### src/rtl/seq_ctrl.sv
// Programmable 4-bit pattern sequencer: table loaded over a config port, played under valid/ready.
// Optional SEQ_CTRL_PAUSE_EN adds a pause input that drops out_valid without consuming entries.
module seq_ctrl #(
    parameter int unsigned DEPTH = 8,
    parameter int unsigned WIDTH = 4,
    parameter int unsigned RPT_W = 4,
    localparam int unsigned AW = $clog2(DEPTH)
) (
    input  logic             clk,
    input  logic             rst,
    input  logic             cfg_we,
    input  logic [AW-1:0]    cfg_addr,
    input  logic [WIDTH-1:0] cfg_data,
    input  logic [AW-1:0]    cfg_len,
    input  logic [RPT_W-1:0] cfg_rpt,
    input  logic             start,
    input  logic             stop,
    input  logic             out_ready,
`ifdef SEQ_CTRL_PAUSE_EN
    input  logic             pause,
`endif
    output logic [WIDTH-1:0] out,
    output logic             out_valid,
    output logic             busy,
    output logic             done
);

    typedef enum logic [1:0] {
        IDLE = 2'd0,
        RUN  = 2'd1,
        DONE = 2'd2
    } state_t;

    state_t            state, state_n;
    logic [AW-1:0]     idx, idx_n;
    logic [RPT_W-1:0]  pass, pass_n;
    logic [AW-1:0]     len_q, len_n;
    logic [RPT_W-1:0]  rpt_q, rpt_n;
    logic [WIDTH-1:0]  out_n;
    logic              out_valid_n;
    logic              busy_n;
    logic              done_n;
    logic              xfer;
    logic              pause_w;
    logic [WIDTH-1:0]  tbl [DEPTH];

`ifdef SEQ_CTRL_PAUSE_EN
    assign pause_w = pause;
`else
    assign pause_w = 1'b0;
`endif

    // Pattern table: writable only while not playing
    always_ff @(posedge clk or negedge rst) begin
        if (!rst) begin
            for (int i = 0; i < int'(DEPTH); i++) begin
                tbl[i] <= '0;
            end
        end else if (cfg_we && (state != RUN)) begin
            tbl[cfg_addr] <= cfg_data;
        end
    end

    always_ff @(posedge clk or negedge rst) begin
        if (!rst) begin
            state     <= IDLE;
            idx       <= '0;
            pass      <= '0;
            len_q     <= '0;
            rpt_q     <= '0;
            out       <= '0;
            out_valid <= 1'b0;
            busy      <= 1'b0;
            done      <= 1'b0;
        end else begin
            state     <= state_n;
            idx       <= idx_n;
            pass      <= pass_n;
            len_q     <= len_n;
            rpt_q     <= rpt_n;
            out       <= out_n;
            out_valid <= out_valid_n;
            busy      <= busy_n;
            done      <= done_n;
        end
    end

    // Next-state and next-output logic; out is presented from the registered index
    always_comb begin
        state_n     = state;
        idx_n       = idx;
        pass_n      = pass;
        len_n       = len_q;
        rpt_n       = rpt_q;
        out_valid_n = 1'b0;
        busy_n      = 1'b0;
        done_n      = 1'b0;
        xfer        = out_valid & out_ready;

        case (state)
            IDLE: begin
                if (start && !stop) begin
                    state_n     = RUN;
                    len_n       = cfg_len;
                    rpt_n       = cfg_rpt;
                    idx_n       = '0;
                    pass_n      = '0;
                    out_valid_n = 1'b1;
                    busy_n      = 1'b1;
                end
            end
            RUN: begin
                busy_n      = 1'b1;
                out_valid_n = !pause_w;
                if (xfer) begin
                    if (idx < len_q) begin
                        idx_n = idx + AW'(1);
                    end else begin
                        idx_n = '0;
                        if ((rpt_q != '0) && (pass == rpt_q - RPT_W'(1))) begin
                            state_n     = DONE;
                            out_valid_n = 1'b0;
                            busy_n      = 1'b0;
                            done_n      = 1'b1;
                        end else if (rpt_q != '0) begin
                            pass_n = pass + RPT_W'(1);
                        end
                    end
                end
                if (stop) begin
                    state_n     = IDLE;
                    out_valid_n = 1'b0;
                    busy_n      = 1'b0;
                    done_n      = 1'b0;
                end
            end
            DONE: begin
                state_n = IDLE;
            end
            default: begin
                state_n = IDLE;
            end
        endcase

        out_n = out_valid_n ? tbl[idx_n] : '0;
    end

endmodule

### config.mk
export PLATFORM = ihp-sg13g2
export DESIGN_NAME = seq_ctrl
export DESIGN_NICKNAME = d
export VERILOG_FILES = /design/src/rtl/seq_ctrl.sv
export SDC_FILE = /design/constraint.sdc
export NUM_CORES = 1
export LEC_CHECK = 0
export ABC_AREA = 1
export BUFFER_PORTS_ARGS = -buffer_cell sg13g2_buf_2
export CELL_PAD_IN_SITES_DETAIL_PLACEMENT = 1
export CELL_PAD_IN_SITES_GLOBAL_PLACEMENT = 2
export CORE_ASPECT_RATIO = 0.5
export CORE_UTILIZATION = 39
export CTS_CLUSTER_SIZE = 5
export DETAILED_ROUTE_END_ITERATION = 7
export GPL_TIMING_DRIVEN = 0
export PLACE_DENSITY = 0.79
export RECOVER_POWER = 25
export SLEW_MARGIN = 20
export SYNTH_ARGS = -nofsm -noshare
export SYNTH_HDL_FRONTEND = slang
export SYNTH_SLANG_ARGS = --single-unit
### constraint.sdc
create_clock -name clk -period 1.7 [get_ports clk]
set_clock_uncertainty 0.15 [all_clocks]
set_input_delay 0.255 -clock clk [delete_from_list [all_inputs] [get_ports clk]]
set_output_delay 0.255 -clock clk [all_outputs]
set_load 0.03 [all_outputs]
# ---- Yosys cells after proc, flatten, opt, wreduce, memory -nomap -nowiden
# Index checks and enable logic that the tools add are counted.
dict set report totals {
  ff_bits 54
  inputBits 20
  out_inout_bits 7
  wordCells 82
}
dict set report op_classes {
  n_addsub 3
  order_cmp 4
  eq_ne 11
  muxes 34
  bitwise_logic 3
  n_reduce_logical 11
}
# cell count
set ops {}
lappend ops {{$mux W4} 9}
lappend ops {{$bwmux W32} 1}
lappend ops {{$bmux W4 S3} 1}
lappend ops {{$demux W4 S3} 1}
lappend ops {{$mux W1} 10}
lappend ops {{$mux W2} 5}
lappend ops {{$ne A2 B2 Y1 const B} 5}
lappend ops {{$mux W3} 3}
lappend ops {{$ne A3 B3 Y1 const B} 3}
lappend ops {{$ge A4 B4 Y1 const B} 2}
lappend ops {{$not A3 Y4} 2}
lappend ops {{$pmux W4 S2} 1}
lappend ops {{$pmux W3 S2} 1}
lappend ops {{$reduce_and A6 Y1} 1}
lappend ops {{$add A4 B1 Y4 const B} 1}
lappend ops {{$eq A4 B4 Y1} 1}
lappend ops {{$logic_and A1 B1 Y1} 4}
lappend ops {{$lt A4 B1 Y1 const B} 1}
lappend ops {{$pmux W2 S2} 1}
lappend ops {{$reduce_and A4 Y1} 1}
lappend ops {{$reduce_bool A4 Y1} 1}
lappend ops {{$sub A4 B1 Y4 const B} 1}
lappend ops {{$add A3 B1 Y3 const B} 1}
lappend ops {{$lt A3 B3 Y1} 1}
lappend ops {{8 further kinds} 8}

# ---- Depth between registers and ports, before layout
# Gate-level depths: netlist of run 1.
dict set report logic_depth {
  ltp_word 9
  mapped_depth 15
  depth_no_buf 14
}

# ---- Least setup slack after synthesis of run 1
# OpenSTA, ideal clock, no wires.
dict set report synth_path {
  path_type {reg-to-reg}
  start {register, netlist name busy}
  end {register out[0]}
  setup_ns 0.120
  arrival_time_ns 1.121
  t_required_ns 1.430
  path_slack_ns 0.309
  stages_incl_launch_ff 13
  path_buffers 1
  period_less_slack_ns 1.391
  cell_sequence {dfrbpq_1 > nand2_2 > a21oi_2 > nand2_2 > nand2_2 > nand2_2 > nand2_2 > nand2_2 > buf_8 > nand2b_2 > nand3_1 > nand3_1 > nor2b_1}
}
# item line
set synth_lines {}
lappend synth_lines {{end signal, assigned} 81} ;# out <= out_n;
lappend synth_lines {{end, declared} 22} ;# output logic [WIDTH-1:0] out,

# ---- Final worst setup path of run 1
dict set report layout_path {
  start {register idx[1]}
  end {register out[1]}
}
dict set report layout_via {
  elab_chain_cells 9
  elab_cells_between_ends 15
  classes_between {add/sub (1); order compare (1); mux (12); bitwise (1)}
}
# item line
set layout_rtl {}
lappend layout_rtl {{start, declared} 35} ;# logic [AW-1:0] idx, idx_n;
lappend layout_rtl {{start signal, assigned} 77} ;# idx <= idx_n;
lappend layout_rtl {{$add A3 B1 Y3 or $lt A3 B3 Y1 (tied branches)} {117, 116}}
lappend layout_rtl {{$mux W3} 116} ;# if (idx < len_q) begin
lappend layout_rtl {{$mux W3} 115} ;# if (xfer) begin
lappend layout_rtl {{$pmux W3 S2} 100} ;# case (state)
lappend layout_rtl {{$not A3 Y4 (not written as such)} 145} ;# out_n = out_valid_n ? tbl[idx_n] : '0;
lappend layout_rtl {{$bmux W4 S3} 145}
lappend layout_rtl {{$mux W4 (not written as such) (2 in series)} 145}
lappend layout_rtl {{$mux W4 (*)} 145}
lappend layout_rtl {{net out_n[1]} 39} ;# logic [WIDTH-1:0] out_n;
# Mark *: on every way through the listed nets, which the timed path passes. The rest lies on a longest branch. The select of a mux whose other input is x is not followed.
# A chain may end at the register's enable or synchronous reset.

==> results of run 1 <==
==> cell type report <==
cell class	instances	area share
Buffer	14	0.02199
Clock buffer	9	0.03728
Clock inverter	2	0.001912
Inverter	33	0.03505
Multi-Input combinational cell	216	0.3591
Sequential cell	54	0.4649
Timing Repair Buffer	52	0.07967
==> per-layer routing <==
layer	up-vias	GRT usage	part of all wire
Metal1	1212	-	-
Metal2	1020	0.1642	0.56
Metal3	14	0.1002	0.44
Metal4	0	0	0.0045
Metal5	-	0	0
==> cells in the mapped netlist, drive strengths merged <==
library cell	n	area (µm²)
nand3b	8	101.6
buf	14	125.2
o21ai	40	362.9
nor4	2	21.77
xnor2	6	87.09
nor3	1	9.072
nand2b	16	194.1
or2	1	9.072
nor2	12	97.98
mux2	6	108.9
nand3	42	381.0
and2	1	9.072
nand2	68	533.4
a21oi	5	50.80
dfrbpq	54	2645
nor2b	7	63.50
a22oi	1	10.85
inv	33	199.6
==> kinds of logic after synthesis <==
group                  count (synthesis)  share of synthesized area
AND/OR/NAND/NOR                      158                     0.2835
flip-flops                            54                     0.5279
buffers and inverters                 47                    0.06481
AO/OA/AOI/OAI                         46                    0.08471
XOR/XNOR                               6                    0.01738
multiplexers                           6                    0.02172
==> stage by stage <==
stage | hold slack, ns | setup WS (ns)
after floorplan | 0.1155 | 0.3086
after global placement | 0.1276 | 0.04389
after detailed placement | 0.1295 | -0.2126
after CTS | 0.07687 | 0.01050
after global routing | 0.07958 | -0.01158
final | 0.08900 | 0.1352
==> state kept, by name, summed over array words and instances, names as in the netlist <==
| name | count |
|---|---|
| busy | 1 |
| tbl | 32 |
| state | 2 |
| pass | 4 |
| out | 4 |
| done | 1 |
| idx | 3 |
| len_q | 3 |
| rpt_q | 4 |
==> worst max-delay path, cell delays in order, from the launching register on <==
cell and delay [ns]:
dfrbpq_1 0.20, inv_4 0.04, nand2_1 0.06, nand2_2 0.04, nand2_2 0.05, nand2_2 0.06
nand2_2 0.07, inv_2 0.05, nand2_2 0.11, buf_2 0.12, buf_2 0.11, nand3b_1 0.06
nand3_1 0.11, nand3_1 0.08, nor2b_1 0.11
==> what timing repair did <==
action / CTS / global route
setup buffers: 1 / 9
hold buffers: 0 / 0
setup endpoints to repair: 4 / 4
gates resized for setup: 2 / 9
pin swaps: 0 / 2
==> power groups by stage <==
stage	Combinational, mW	Clock (mW)	Sequential (mW)
3_5_place_dp	1.19	0	2.66
5_1_grt	1.37	0.760	2.68
4_1_cts	1.20	0.716	2.64
6_report	1.21	0.701	2.64
3_3_place_gp	1.12	0	2.64
2_1_floorplan	0.847	0	2.65
==> worst max-delay path by stage <==
stage,slack (ns),to,depth (start not counted),from
6_report,0.14,out[1],14,idx[1]
5_1_grt,-0.01,out[1],14,idx[2]
4_1_cts,0.01,out[3],15,idx[1]
3_5_place_dp,-0.21,out[1],13,out_ready
3_3_place_gp,0.04,out[3],13,out_ready
2_1_floorplan,0.31,out[0],12,busy
==> flow_summary_export.csv, run 1 <==
group,metric,value,unit
outcome,status,"complete, no violations",
die,die_w,195.3,µm
critical_path,worst-setup-path-type,"register to register",
timing,finalHoldViolations,0,
flow_run,maxCapViolations,0,
die,tap_cells,0,
drt,drc_errors,0,
cts,h-tree-depth,3,
drt,viasPerCell,5.911,
pwr,total_power,4.545,mW
synth,ys_ff_latch,54,
synth,syn_area_per_cell,15.81,µm²
placed_design,dpl.hpwl,7474,µm
final_layout,seqCellArea,0.002647,mm²
drt,wl_metal2,5410,µm
cts,clkLatencyLatePin,0.18,ns
timing,max-slew-margin-rel,0.8633,
drt,dr_wl_metal3,4281,µm
critical_path,r2r_setup_slack,0.14,ns
final_layout,utilization,0.4712,
global_routing,grt_usage,0.06368,
pwr,p_per_area,798.3,mW/mm²
final_layout,post_route_cells_drive_above_1_share,0.2026,
critical_path,regToRegStartpoint,"idx[1]",
hold_path,hold_end,"state[1]",
drt,vias,2246,
pwr,p_sw,1.132,mW
die,rows,20,
drt,drt_iter0_drc,97,
die,start_util,0.4147,
die,die_area,0.02249,mm²
timing,final-setup-viol-count,0,
drt,routedWlPerCell,25.62,µm
timing,finalSetupTns,0,ns
global_routing,grt_start_max_net_pins,9,
placed_design,dp.cells,359,
hold_path,hp-class,"primary input to register",
pwr,vdd.ir_drop.worst,5.923,mV
hold_path,hp-start,"stop",
timing,worst_pin_slew,0.3428,ns
timing,fanout_violations,0,
final_layout,diodes,0,
cts,cts.sinks,54,
final_layout,final_area,0.005694,mm²
final_layout,fill_cells,843,
placed_design,gp_congestion,0.4872,
synth,syn_inst,317,
final_layout,nets,400,
synth,ys_seq_area_frac,0.5279,
synth,synth_cell_type_count,26,
global_routing,grt_pass1_wl,16110,µm
drt,totalWireLength,9736,µm
cts,clkTransAtPathRegs,0.03,ns
pwr,p_int,3.413,mW
pwr,leakagePower,393.7,nW
final_layout,final_common_cell,"nand2_1",
drt,first_pass_iters,4,
global_routing,grt_pass1_vias,2504,
drt,antenna_left,0,
critical_path,critPathMaxFanout,8,
cts,numCtsBuffers,9,
pwr,pwr-share-seq,0.580,
placed_design,port_buffers,26,
pwr,power_frac_clock,0.154,
final_layout,final_cell_mix,"56 x nand2_1, 53 x dfrbpq_1, 42 x nand3_1, 40 x o21ai_1, 31 x buf_1",
critical_path,r2r-end,"out[1]",
die,die_h,115.2,µm
critical_path,start_kind,"register",
final_layout,instances_no_fill,380,
final_layout,multi_input_area,0.002045,mm²
drt,metal4_length,44,µm
synth,yosysWarningCount,1,
cts,ctsLongestPathBuffers,2,
critical_path,reg2regPathDepth,14,
critical_path,end_kind,"register",
die,core_area,0.01208,mm²
timing,slew_violations,0,
cts,cts_tree,"done",
global_routing,antenna_found_initial,0,
timing,fmax,0.6391,GHz
die,ios,27,
placed_design,placed_area,0.005363,mm²
timing,period_needed,1.565,ns
hold_path,holdPathStages,2,
cts,clock_tree.root_cell,"buf_8",
critical_path,required,1.61,ns
pwr,p_comb_frac,0.265,
pwr,netSwitchingFraction,0.2490,
final_layout,area_delta_synth_final,13.61,%
critical_path,worst-endpoint-arrival,1.47,ns
synth,syn_nets,337,
timing,min_period_over_period,0.9204,
synth,syn_area,0.005011,mm²
global_routing,grt.overflow.total,0,
Power figures use the tool's default switching activity.
==> run 2, diff against run 1 <==
- GPL_TIMING_DRIVEN: 0 -> default
- SLEW_MARGIN: 20 -> default
- clock period: 1.7 -> 1.6 ns (I/O delays scaled with it)
==> run 2 against run 1 <==
Final area fell by 1.9%. Count of clock-buffer cells in the layout is the same. Register-to-register slack gained 0.02 ns. Non-clock buffer count down 11. Fmax increased by 8.6%. Cell count shrank 2.9%. Critical path depth decreased by 1. Hold slack worse by 0.026 ns. Combinational power is 5% higher. Critical endpoint is now out[0]. Largest power group unchanged. Highest routed layer is now Metal5.
==> flow_summary_export.csv, run 2 (synthesized netlist as in run 1, its figures left out) <==
group,metric,value,unit
drt,first_pass_iters,4,
critical_path,start_kind,"register",
pwr,p_per_area,862.7,mW/mm²
die,ios,27,
timing,fmax,0.6943,GHz
critical_path,worst-setup-path-type,"register to register",
cts,clkTransAtPathRegs,0.03,ns
cts,numCtsBuffers,9,
placed_design,dpl.hpwl,7373,µm
pwr,leakagePower,403.5,nW
final_layout,diodes,0,
timing,rsz0062_at_grt,"no",
critical_path,critPathMaxFanout,5,
critical_path,required,1.51,ns
global_routing,grt_pass1_wl,15450,µm
die,die_area,0.02249,mm²
pwr,p_sw,1.215,mW
global_routing,grt_usage,0.06080,
cts,clkLatencyLatePin,0.18,ns
cts,clock_tree.root_cell,"buf_8",
pwr,power_frac_clock,0.153,
global_routing,antenna_found_initial,0,
die,core_area,0.01208,mm²
cts,cts.sinks,54,
final_layout,utilization,0.4623,
timing,finalSetupTns,0,ns
die,tap_cells,0,
pwr,pwr-share-seq,0.583,
die,start_util,0.4147,
hold_path,holdPathStages,2,
critical_path,end_kind,"register",
global_routing,grt_pass1_vias,2434,
final_layout,largest-register,"tbl",
drt,routedWlPerCell,25.55,µm
pwr,p_comb_frac,0.264,
drt,metal4_length,61,µm
final_layout,largest_register_ffs,32,
global_routing,grt.overflow.total,0,
pwr,vdd.ir_drop.worst,7.049,mV
final_layout,area_delta_synth_final,11.48,%
final_layout,final_cell_mix,"55 x nand2_1, 54 x dfrbpq_1, 42 x nand3_1, 40 x o21ai_1, 30 x buf_2",
timing,max-slew-margin-rel,0.8727,
placed_design,port_buffers,26,
final_layout,nets,389,
pwr,p_int,3.604,mW
die,rows,20,
cts,ctsHoldBuffers,0,
critical_path,reg2regPathDepth,13,
drt,vias,2226,
outcome,status,"complete, no violations",
final_layout,final_common_cell,"nand2_1",
critical_path,worst-endpoint-arrival,1.35,ns
timing,finalHoldViolations,0,
timing,fanout_violations,0,
placed_design,gp_congestion,0.4760,
timing,slew_violations,0,
drt,viasPerCell,6.033,
hold_path,hp-class,"primary input to register",
timing,min_period_over_period,0.9001,
final_layout,post_route_cells_drive_above_1_share,0.1978,
cts,ctsLongestPathBuffers,2,
cts,cts_tree,"done",
drt,drc_errors,0,
cts,h-tree-depth,3,
flow_run,maxCapViolations,0,
global_routing,grt_start_max_net_pins,9,
timing,worst_pin_slew,0.3193,ns
drt,antenna_left,0,
drt,dr_wl_metal3,4351,µm
timing,final-setup-viol-count,0,
drt,wl_metal2,5014,µm
timing,whs,0.06342,ns
die,die_h,115.2,µm
timing,period_needed,1.440,ns
drt,totalWireLength,9428,µm
pwr,netSwitchingFraction,0.2522,
die,die_w,195.3,µm
drt,drt_iter0_drc,107,
## run 2: cell types whose count changed in the layout (fill, tap and decap cells not counted)
cell | before | now
nand2_2 | 12 | 13
buf_4 | 4 | 0
nand2_1 | 56 | 55
dfrbpq_1 | 53 | 54
buf_1 | 31 | 24
dfrbpq_2 | 1 | 0
## run 2: power groups by stage
stage	Sequential (mW)	Combinational (mW)	Clock, mW
6_report	2.81	1.27	0.740
5_1_grt	2.86	1.43	0.802
4_1_cts	2.82	1.27	0.753
3_5_place_dp	2.83	1.26	0
3_3_place_gp	2.82	1.22	0
2_1_floorplan	2.81	0.900	0
## run 2: what timing repair did
item | in CTS | in global routing
setup endpoints to repair | 0 | 9
gates resized for setup | 0 | 3
setup buffers | 0 | 1
endpoints found under the hold margin | 0 | 0
## run 2: metrics by stage
stage	setup WS, ns	std cells	power [mW]	instance area, µm²
2_1_floorplan	0.2086	317	3.713	5011
5_1_grt	0.0007225	369	5.095	5587
4_1_cts	0.08603	368	4.843	5579
3_5_place_dp	0.02047	357	4.094	5356
3_3_place_gp	0.03245	357	4.035	5356
6_report	0.1598	369	4.820	5587
## run 2: final timing paths
| path | from | to | slack (ns) |
|---|---|---|---|
| worst min register to register | tbl[21] | tbl[21] | 0.14 |
| worst max-delay path | idx[0] | out[0] | 0.16 |
| worst max register to register | idx[0] | out[0] | 0.16 |
| worst min-delay path | stop | state[1] | 0.06 |
| min in group asynchronous | rst | tbl[1] | 0.22 |
| max in group asynchronous | rst | len_q[0] | 0.56 |
## run 2: metal layers
| layer | track usage | part of all wire | vias to the layer above |
|---|---|---|---|
| Metal1 | - | - | 1175 |
| Metal2 | 0.1544 | 0.53 | 1040 |
| Metal3 | 0.09731 | 0.46 | 9 |
| Metal4 | 0 | 0.0065 | 2 |
| Metal5 | 0 | 0.00011 | - |
## run 2: worst max-delay path, cell delays in order (launching register included)
cell and delay (ns):
dfrbpq_1 0.20, inv_2 0.05, nand2_2 0.05, nand2_2 0.04, nand2_2 0.05, nand2_2 0.06
nand2_2 0.08, inv_2 0.05, a21oi_1 0.06, nand2b_1 0.19, inv_1 0.16, nand3_1 0.10
nand2_1 0.05, nor2b_1 0.04
## run 2: area by class of cell
class | instances | area, µm²
inverter | 33 | 199.6
multi-input combinational | 216 | 2048
clock buffer | 9 | 212.3
clock inverter | 2 | 10.89
sequential | 54 | 2645
fill | 833 | 6497
timing repair buffer | 55 | 469.9
==> run 3, diff against run 2 <==
- CORE_ASPECT_RATIO: 0.5 -> 1.5
==> run 3 against run 2 <==
Via count decreased by 1.2%. Sequential cell count did not move. Fmax shrank 5.9%. Die area shrank 1.4%. Sequential power barely moved. Setup slack got worse by 0.090 ns. Combinational power about the same.
==> flow_summary_export.csv, run 3 (synthesized netlist as in run 1, its figures left out) <==
group,metric,value,unit
critical_path,regToRegStartpoint,"idx[0]",
cts,h-tree-depth,3,
hold_path,holdPathStages,2,
drt,drc_errors,0,
final_layout,final_area,0.005554,mm²
critical_path,slowest_stage,"dlygate4sd3_1",
final_layout,area_delta_synth_final,10.83,%
outcome,status,"complete, no violations",
final_layout,post_route_cells_drive_above_1_share,0.2102,
critical_path,end_kind,"register",
critical_path,start_kind,"primary input",
global_routing,grt_pass1_wl,15120,µm
pwr,leakagePower,427.2,nW
timing,slew_violations,0,
critical_path,path_depth,13,
final_layout,largest-register,"tbl",
global_routing,grt_start_max_net_pins,9,
global_routing,antenna_found_initial,0,
timing,finalHoldViolations,0,
placed_design,port_buffers,26,
cts,cts_setup_buffers,0,
die,die_h,173.8,µm
timing,max-slew-margin-rel,0.9005,
die,die_w,127.6,µm
pwr,total_power,4.553,mW
cts,ctsLongestPathBuffers,2,
die,start_util,0.3996,
critical_path,r2r-end,"out[1]",
global_routing,grt.overflow.total,0,
flow_run,maxCapViolations,0,
cts,cts_tree,"done",
timing,period_needed,1.531,ns
cts,clkLatencyLatePin,0.24,ns
critical_path,r2r_setup_slack,0.14,ns
final_layout,largest_register_ffs,32,
die,die_area,0.02217,mm²
placed_design,dp.cells,359,
cts,numCtsBuffers,9,
drt,viasPerCell,5.930,
drt,drt_iter0_drc,85,
critical_path,cp_slowest_stage_delay,0.36,ns
final_layout,instances_no_fill,371,
timing,rsz0062_at_grt,"yes",
critical_path,critPathMaxFanout,8,
final_layout,utilization,0.4429,
drt,totalWireLength,9181,µm
placed_design,dp_slack,0.06409,ns
pwr,p_per_area,819.7,mW/mm²
die,core_area,0.01254,mm²
cts,clock_tree.root_cell,"buf_4",
timing,min_period_over_period,0.9566,
die,rows,36,
hold_path,hp-start,"cfg_rpt[1]",
timing,final-setup-viol-count,0,
final_layout,nets,391,
critical_path,crit_family,"buffers and inverters",
critical_path,crit_path_frequent_cell,"nand2_2",
final_layout,final_cell_mix,"54 x nand2_1, 54 x dfrbpq_1, 42 x nand3_1, 40 x o21ai_1, 29 x buf_2",
die,ios,27,
placed_design,gp_congestion,0.4613,
cts,clkTransAtPathRegs,0.05,ns
critical_path,path_buf_inv,4,
pwr,vdd.ir_drop.worst,7.835,mV
critical_path,reg2regPathDepth,13,
timing,fanout_violations,0,
final_layout,diodes,0,
placed_design,placed_area,0.005374,mm²
drt,vias,2200,
global_routing,grt_usage,0.06143,
global_routing,grt_pass1_vias,2389,
cts,cts.sinks,54,
drt,antenna_left,0,
drt,routedWlPerCell,24.75,µm
die,tap_cells,0,
timing,worst_pin_slew,0.2496,ns
hold_path,hp-class,"primary input to register",
timing,layout_setup_ws,0.06939,ns
critical_path,worst-setup-path-type,"primary input to register",
drt,first_pass_iters,4,
critical_path,crit_chain,"dlygate4sd3_1 -> buf_2 -> o21ai_1 -> nand2_1 -> inv_2 -> nand2_2 -> nand2_2 -> nand2_2 -> buf_4 -> nand2b_2 -> nand3_1 -> nand3_1 -> nor2b_1",
critical_path,worst-endpoint-arrival,1.50,ns
critical_path,required,1.57,ns
placed_design,dpl.hpwl,7244,µm
hold_path,hold_end,"rpt_q[1]",
timing,fmax,0.6533,GHz
[run 3: through the flow]
step / hold WS [ns] / setup TNS, ns
CTS: 0.02229 / 0
floorplan: 0.1155 / 0
global placement: 0.1262 / 0
global route: 0.006049 / -0.01508
detailed placement: 0.1299 / 0
finish: 0.03788 / 0
[run 3: what timing repair did]
action,in CTS,in global routing
setup endpoints to repair,0,9
hold buffers,1,0
resized for setup,0,11
hold endpoints to repair,2,0
[run 3: worst max-delay path by stage]
stage | start | end | slack [ns]
floorplan | busy | out[0] | 0.21
global placement | out_ready | out[2] | 0.06
detailed placement | out_ready | out[2] | 0.06
CTS | stop | out[1] | 0.02
global route | stop | out[0] | -0.01
finish | stop | out[3] | 0.07
[run 3: worst register-to-register path, delay by kind of cell (launching register included)]
family	cells	stage delay [ns]
and+or+nand+nor	10	0.69
DFF	1	0.23
buffers and inverters	3	0.28
[run 3: where the power goes]
group	switching, mW	total, mW	internal (mW)
Clock	0.284	0.495	0.211
Combinational	0.671	1.26	0.594
Sequential	0.204	2.79	2.59
Total	1.16	4.55	3.39
[run 3: final cells by class]
class | instances | area [µm²]
Sequential cell | 54 | 2645
Fill cell | 896 | 6987
Clock buffer | 9 | 130.6
Multi-Input combinational cell | 216 | 2058
Timing Repair Buffer | 57 | 506.2
Clock inverter | 2 | 10.89
Inverter | 33 | 203.2
[run 3: layer usage]
layer   vias up  track usage  routed length (µm)
Metal5        -            0                   0
Metal4        0     0.001646                 115
Metal3       11      0.07987                3495
Metal2     1003       0.1738                5569
Metal1     1186            -                   -
